File: config.mk
export PLATFORM = ihp-sg13g2
export DESIGN_NAME = fifo_rd_stream
export DESIGN_NICKNAME = d
export VERILOG_FILES = /design/src/rtl/fifo_pkg.sv /design/src/rtl/fifo_skid_buf.sv /design/src/rtl/fifo_rd_stream.sv
export SDC_FILE = /design/constraint.sdc
export NUM_CORES = 1
export LEC_CHECK = 0
export ABC_AREA = 1
export BUFFER_PORTS_ARGS = -buffer_cell sg13g2_buf_2
export CORE_UTILIZATION = 55
export CTS_BUF_LIST = sg13g2_buf_4
export CTS_CLUSTER_DIAMETER = 100
export DETAILED_ROUTE_END_ITERATION = 10
export PLACE_DENSITY = 0.89
export SYNTH_ARGS = -nofsm -noshare
export SYNTH_HDL_FRONTEND = slang
export SYNTH_SLANG_ARGS = --single-unit
File: constraint.sdc
create_clock -name rclk -period 3.8 [get_ports rclk]
set_input_delay 0.57 -clock rclk [delete_from_list [all_inputs] [get_ports rclk]]
set_output_delay 0.57 -clock rclk [all_outputs]
set_load 0.02 [all_outputs]
File: src/rtl/fifo_pkg.sv
// Shared types for the FIFO read-side logic: read-stream state encoding and default word width.
// Latency: n/a (declarations only).
// Backpressure: n/a.
package fifo_pkg;

    localparam int FIFO_WIDTH = 8;

    typedef enum logic [1:0] {
        ST_IDLE  = 2'd0,
        ST_RUN   = 2'd1,
        ST_DRAIN = 2'd2
    } rd_state_e;

endpackage

File: src/rtl/fifo_skid_buf.sv
// Two-entry in-order buffer between the FIFO pop side and a valid/ready stream.
// Latency: 1 cycle push to head_vld; head_dat comes straight from a register.
// Backpressure: holds up to two words; push is accepted only while space exists or a word leaves that cycle.
module fifo_skid_buf #(
    parameter int WIDTH = 8
) (
    input  logic             rclk,
    input  logic             rrst_n,
    input  logic             push_vld,
    input  logic [WIDTH-1:0] push_dat,
    input  logic             pop_vld,
    output logic [WIDTH-1:0] head_dat,
    output logic             head_vld,
    output logic [1:0]       occ
);

    logic [WIDTH-1:0] head_q;
    logic [WIDTH-1:0] tail_q;
    logic [1:0]       occ_q;
    logic             push_ok;
    logic             pop_ok;

    always_comb begin
        pop_ok  = pop_vld && (occ_q != 2'd0);
        push_ok = push_vld && ((occ_q != 2'd2) || pop_ok);
    end

    // The head advances from the tail on a pop; an incoming word lands in whichever slot
    // becomes the youngest after that pop.
    always_ff @(posedge rclk or negedge rrst_n) begin
        if (!rrst_n) begin
            head_q <= '0;
            tail_q <= '0;
            occ_q  <= 2'd0;
        end else begin
            if (pop_ok && (occ_q == 2'd2)) begin
                head_q <= tail_q;
            end
            if (push_ok) begin
                if ((occ_q == 2'd0) || ((occ_q == 2'd1) && pop_ok)) begin
                    head_q <= push_dat;
                end else begin
                    tail_q <= push_dat;
                end
            end
            occ_q <= occ_q + {1'b0, push_ok} - {1'b0, pop_ok};
        end
    end

    assign head_dat = head_q;
    assign head_vld = (occ_q != 2'd0);
    assign occ      = occ_q;

endmodule

File: src/rtl/fifo_rd_stream.sv
// Drains a first-word-fall-through FIFO read port into a valid/ready stream and counts pops.
// Latency: first pop 1 cycle after en is sampled, first m_valid 1 cycle after that; 1 word/cycle sustained.
// Backpressure: m_ready stalls via a 2-entry buffer; pops stop when it is full, with no m_ready->rinc path.
module fifo_rd_stream
    import fifo_pkg::*;
#(
    parameter int WIDTH = FIFO_WIDTH,
    parameter int CNT_W = 16
) (
    input  logic             rclk,
    input  logic             rrst_n,
    input  logic             en,
    input  logic             rempty,
    input  logic [WIDTH-1:0] rdata,
    output logic             rinc,
    output logic [WIDTH-1:0] m_data,
    output logic             m_valid,
    input  logic             m_ready,
    output logic [CNT_W-1:0] pop_cnt,
    output logic             busy
);

    rd_state_e        state_q;
    rd_state_e        state_d;
    logic [1:0]       occ;
    logic [CNT_W-1:0] pop_cnt_q;

    always_ff @(posedge rclk or negedge rrst_n) begin
        if (!rrst_n) begin
            state_q <= ST_IDLE;
        end else begin
            state_q <= state_d;
        end
    end

    // Re-enabling during DRAIN takes priority over finishing the drain.
    always_comb begin
        state_d = state_q;
        case (state_q)
            ST_IDLE: begin
                if (en) state_d = ST_RUN;
            end
            ST_RUN: begin
                if (!en) state_d = ST_DRAIN;
            end
            ST_DRAIN: begin
                if (en) begin
                    state_d = ST_RUN;
                end else if (occ == 2'd0) begin
                    state_d = ST_IDLE;
                end
            end
            default: state_d = ST_IDLE;
        endcase
    end

    // Depends only on registered state and occupancy plus the FIFO flag, never on m_ready.
    assign rinc = (state_q == ST_RUN) && !rempty && (occ != 2'd2);
    assign busy = (state_q != ST_IDLE);

    always_ff @(posedge rclk or negedge rrst_n) begin
        if (!rrst_n) begin
            pop_cnt_q <= '0;
        end else if (rinc) begin
            pop_cnt_q <= pop_cnt_q + CNT_W'(1);
        end
    end

    assign pop_cnt = pop_cnt_q;

    fifo_skid_buf #(
        .WIDTH(WIDTH)
    ) u_buf (
        .rclk     (rclk),
        .rrst_n   (rrst_n),
        .push_vld (rinc),
        .push_dat (rdata),
        .pop_vld  (m_ready),
        .head_dat (m_data),
        .head_vld (m_valid),
        .occ      (occ)
    );

endmodule

==> results of run 1 <==
cell type report:
| class | instances | area [um2] | share of cell area (%) |
|---|---|---|---|
| Timing Repair Buffer | 45 | 397 | 11.9 |
| Sequential cell | 36 | 1760 | 52.8 |
| Multi-Input combinational cell | 85 | 898 | 26.9 |
| Clock inverter | 4 | 21.8 | 0.651 |
| Clock buffer | 9 | 131 | 3.91 |
| Inverter | 24 | 131 | 3.91 |
layer usage:
metal   vias up  global-route usage (%)  part of all wire, %
Metal5        -                       0                    0
Metal2      538                    17.2                   54
Metal3       28                    9.76                   44
Metal1      613                       -                    -
Metal4        0                       0                  1.8
placed cells by master, fill, tap and decap left out, drive strengths merged, types with 5 or more instances in the layout:
| master | instances |
|---|---|
| nand2 | 14 |
| a22oi | 8 |
| buf | 54 |
| nor2 | 16 |
| o21ai | 10 |
| mux2 | 8 |
| inv | 28 |
| dfrbpq | 36 |
| xor2 | 5 |
| xnor2 | 8 |
power by group through the flow:
stage,clock network [W],logic [W],registers (W)
6_report,0.000174,0.000247,0.000721
4_1_cts,0.000178,0.000250,0.000721
2_1_floorplan,0,0.000121,0.000753
3_3_place_gp,0,0.000238,0.000720
3_5_place_dp,0,0.000247,0.000727
5_1_grt,0.000194,0.000270,0.000730
cell families after synthesis:
family | after synthesis | share of synthesized area, %
AND/OR/NAND/NOR | 42 | 12.5
flip-flops | 36 | 63.0
buffers and inverters | 25 | 4.93
AO/OA/AOI/OAI | 22 | 7.64
XOR/XNOR | 13 | 6.74
multiplexers | 8 | 5.19
final timing paths:
| path | slack [ns] | cells past startpoint | from | end |
|---|---|---|---|---|
| max | 2.12 | 5 | rempty | rinc |
| min | 0.28 | 1 | pop_cnt[15] | pop_cnt[15] |
| max reg2reg | 2.40 | 8 | state_q[0] | pop_cnt[13] |
| min reg2reg | 0.28 | 1 | pop_cnt[15] | pop_cnt[15] |
| max in group asynchronous | 2.55 | 4 | rrst_n | u_buf.head_dat[2] |
| min in group asynchronous | 0.55 | 1 | rrst_n | pop_cnt[4] |
through the flow:
stage	cells	power, W	hold slack [ns]	utilization, %
floorplan	146	0.000873	0.300	-
global placement	190	0.000959	0.274	66.0
detailed placement	190	0.000975	0.275	66.0
CTS	203	0.00115	0.286	69.1
global route	203	0.00119	0.294	69.1
finish	203	0.00114	0.279	69.1
flip-flops by register name (all words and copies together), names as in the netlist:
signal          count
pop_cnt            16
u_buf.head_dat      8
u_buf.tail_q        8
state_q             2
u_buf.occ           2
synth_stat cells (all sizes together):
cell type  count  area [um2]
mux2           8         145
nor2b          4        43.5
dfrbpq        36        1760
nand4          3        32.7
xor2           5        72.6
nor4           2        21.8
xnor2          8         116
a21oi          4        36.3
nand2b         1        9.07
inv           24         131
nor2          16         116
nor3           1        16.3
o21ai         10        90.7
a22oi          8        86.8
nand3          1        9.07
nand2         14         102
buf            1        7.26
worst max-delay path, cell delays in order:
cell	delay, ns
buf_2	0.06
inv_1	0.03
nand3_1	0.14
nor2b_2	0.17
buf_2	0.15
==> results.py, run 1 <==
metrics = {
    "synthesis": {
        "synth-seq-cells": 36,
        "ys_seq_area_share_pct": 63.0,
        "syn_inst": 146,
        "syn_avg_cell_area_um2": 19.2,
        "synthesis.nets": 159,
        "ys_warn_count": 1,
        "netlist_area_um2": 2800,
        "synth_cell_type_count": 18,
    },
    "placement": {
        "dpl_cell_area_um2": 3190,
        "dp_hpwl_um": 3840,
        "gp_congestion": 0.514,
        "dp_slack_ns": 1.96,
        "port_buffers": 39,
    },
    "power": {
        "seqPwrFrac_pct": 63.1,
        "internal_power_w": 0.000875,
        "clock_power_share_pct": 15.3,
        "power_frac_comb_pct": 21.6,
        "power_switching_w": 0.000267,
        "p_leak_nw": 115,
        "peakVddDrop_uv": 3090,
        "powerDensity_nw_per_um2": 342,
        "switching_share_pct": 23.4,
    },
    "clock_network": {
        "cts-root-buf": "buf_4",
        "cts_sinks": 36,
        "path_clk_slew_ns": 0.04,
        "cts_inserted_buffers": 9,
        "clk_latency_ns": 0.22,
        "cts_setup_buffers": 0,
        "cts_buffer_depth": 2,
        "cts_resized": 0,
        "ctsHtreeMaxLevel": 3,
        "cts_tree": "done",
        "cts.hold.buffers_added": 0,
    },
    "grt": {
        "grt_max_degree": 9,
        "grt_pass1_vias": 1202,
        "gr-total-overflow": 0,
        "grt_antenna_before_repair": 0,
        "grt_pass1_wl_um": 7710,
        "grtUsageTotal_pct": 6.52,
    },
    "worst_setup_path": {
        "worstPathRequired_ns": 3.23,
        "cp-end-kind": "output port",
        "path_max_fanout": 7,
        "cp.arrival_ns": 1.11,
        "cp-start-kind": "primary input",
        "path_class": "in2out",
    },
    "run_status": {
        "outcome": "complete, no violations",
    },
    "floorplan": {
        "initial_core_util_pct": 57.9,
        "core_area_um2": 4830,
        "rows": 18,
        "tap_cells": 0,
        "fp.dieH_um": 106,
        "die_width_um": 106,
        "die_area_um2": 11300,
        "num_io_pins": 40,
    },
    "drt": {
        "drt_first_pass_iters": 4,
        "wl_metal2_um": 2640,
        "dr.first_iter.drc_count": 68,
        "drtAntennaViolNets": 0,
        "wirelength_um": 4890,
        "via_per_inst": 5.81,
        "via_count": 1179,
        "drc": 0,
        "post_drt_wl_per_cell_um": 24.1,
        "routed-wl-metal3_um": 2160,
        "wl_metal4_um": 90,
    },
    "cells_and_area": {
        "syn_to_final_growth_pct": 19.4,
        "nets": 214,
        "finalInstanceArea_um2": 3340,
        "fill_cells": 217,
        "diodes": 0,
        "drive_above_1_share_pct": 25.1,
    },
    "sta": {
        "worst_slack_ns": 2.12,
        "tightest_slew_ns": 0.465,
        "setup_tns_ns": 0,
        "relSlewSlack_pct": 81.4,
        "finalCritPeriodShare_pct": 44.2,
        "final.setup_skew_ns": 0.00376,
        "fmax_mhz": 595,
        "hold_viol_final": 0,
        "grt_setup_unrepaired": "no",
        "drv_slew": 0,
        "period_needed_ns": 1.68,
        "drv_fanout": 0,
        "setup_viol": 0,
    },
    "min_path": {
        "worstHoldPathType": "reg2reg",
    },
    "flow_run": {
        "drv_cap": 0,
    },
}
Note: power is estimated with default switching activity, not from simulation.
==> inputs of run 2 (changes only) <==
CORE_ASPECT_RATIO = 1.4   (was not set)
CORE_UTILIZATION = 49   (was 55)
PLACE_DENSITY = 0.84   (was 0.89)
clock period = 1.45 ns   (was 3.8 ns; I/O delays follow)
==> results.py, run 2 (synthesized netlist as in run 1, its figures left out) <==
metrics = {
    "run_status": {
        "outcome": "complete, no violations",
    },
    "sta": {
        "period_needed_ns": 1.23,
        "setup_tns_ns": 0,
        "drv_slew": 0,
        "tightest_slew_ns": 0.387,
        "hold_viol_final": 0,
        "relSlewSlack_pct": 84.6,
        "final.setup_skew_ns": 0.00325,
        "finalCritPeriodShare_pct": 84.6,
        "fmax_mhz": 816,
        "drv_fanout": 0,
        "setup_viol": 0,
        "grt_setup_unrepaired": "no",
    },
    "clock_network": {
        "path_clk_slew_ns": 0.04,
        "cts_buffer_depth": 2,
        "cts_setup_buffers": 0,
        "cts_resized": 0,
        "ctsHtreeMaxLevel": 3,
        "cts_sinks": 36,
        "cts_tree": "done",
        "cts_inserted_buffers": 9,
        "cts.hold.buffers_added": 0,
        "clk_latency_ns": 0.22,
        "cts-root-buf": "buf_4",
    },
    "grt": {
        "gr-total-overflow": 0,
        "grtUsageTotal_pct": 5.88,
        "grt_pass1_vias": 1226,
        "grt_antenna_before_repair": 0,
        "grt_pass1_wl_um": 7670,
        "grt_max_degree": 9,
    },
    "placement": {
        "port_buffers": 39,
        "gp_congestion": 0.494,
        "dp_hpwl_um": 3920,
    },
    "floorplan": {
        "num_io_pins": 40,
        "initial_core_util_pct": 50.8,
        "fp.dieH_um": 124,
        "die_area_um2": 12300,
        "tap_cells": 0,
        "rows": 23,
        "die_width_um": 98.9,
        "core_area_um2": 5510,
    },
    "drt": {
        "post_drt_wl_per_cell_um": 23.6,
        "via_count": 1143,
        "drt_first_pass_iters": 4,
        "wl_metal4_um": 69,
        "dr.first_iter.drc_count": 76,
        "drc": 0,
        "wl_metal2_um": 2730,
        "wirelength_um": 4880,
        "drtAntennaViolNets": 0,
        "routed-wl-metal3_um": 2070,
        "via_per_inst": 5.52,
    },
    "worst_setup_path": {
        "cp.arrival_ns": 1.33,
        "worstPathRequired_ns": 1.55,
        "cp-start-kind": "flip-flop",
        "path_class": "reg2reg",
        "path_max_fanout": 4,
        "r2r_cells": 8,
        "cp-end-kind": "flip-flop",
    },
    "min_path": {
        "hold_path_depth": 2,
        "worstHoldPathType": "in2reg",
    },
    "power": {
        "powerDensity_nw_per_um2": 889,
        "p_leak_nw": 149,
        "peakVddDrop_uv": 6230,
    },
    "flow_run": {
        "drv_cap": 0,
    },
    "cells_and_area": {
        "largest_reg_flops": 16,
        "syn_to_final_growth_pct": 20.4,
        "post-route-util_pct": 61.2,
        "layout_commonest_cell": "buf_2",
        "layout_common_cells": "buf_2 (39), dfrbpq_1 (36), inv_1 (28), nor2_1 (16), nand2_1 (14)",
        "fill_cells": 302,
        "nets": 218,
        "diodes": 0,
        "drive_above_1_share_pct": 24.6,
    },
}
==> run 2: critical path: stages (launching register included) <==
cell	delay (ns)
dfrbpq_1	0.21
nand3_1	0.16
nor2b_2	0.08
nand4_1	0.19
nor3_2	0.18
inv_1	0.07
nor2b_2	0.07
nand2_1	0.07
xnor2_1	0.09
==> run 2: routing by layer <==
metal	global-route usage, %	part of all wire [%]	vias up
Metal1	-	-	620
Metal4	0	1.4	0
Metal3	8.67	43	12
Metal2	15.6	56	511
Metal5	0	0	-
==> run 2: report_power, final <==
part	switching, W	internal [W]
clock	0.000220	0.000235
sequential	0.000118	0.00177
combinational	0.000361	0.000290
total	0.000700	0.00230
==> run 2: cell type report <==
cell class	count	area [um2]	area share, %
Sequential cell	36	1760	52.3
Timing Repair Buffer	49	426	12.6
Clock buffer	9	131	3.88
Inverter	24	131	3.88
Clock inverter	4	21.8	0.646
Multi-Input combinational cell	85	898	26.6
==> run 2: path summary, 6_finish.rpt <==
| kind | start | to | slack [ns] |
|---|---|---|---|
| worst max register to register | state_q[0] | pop_cnt[13] | 0.22 |
| worst min-delay path | en | state_q[1] | 0.13 |
| max in group asynchronous | rrst_n | u_buf.head_dat[2] | 0.94 |
| worst max-delay path | state_q[0] | pop_cnt[13] | 0.22 |
| worst min register to register | pop_cnt[15] | pop_cnt[15] | 0.29 |
| min in group asynchronous | rrst_n | pop_cnt[7] | 0.22 |
==> run 2: stage by stage <==
stage	std cells	hold WS, ns	worst slack, ns	total power (W)	cell area (um2)
floorplan	146	0.278	0.102	0.00229	2800
global placement	194	0.273	0.168	0.00254	3220
detailed placement	194	0.280	0.142	0.00256	3220
CTS	207	0.118	0.234	0.00302	3370
global route	207	0.102	0.0773	0.00314	3370
finish	207	0.127	0.224	0.00300	3370
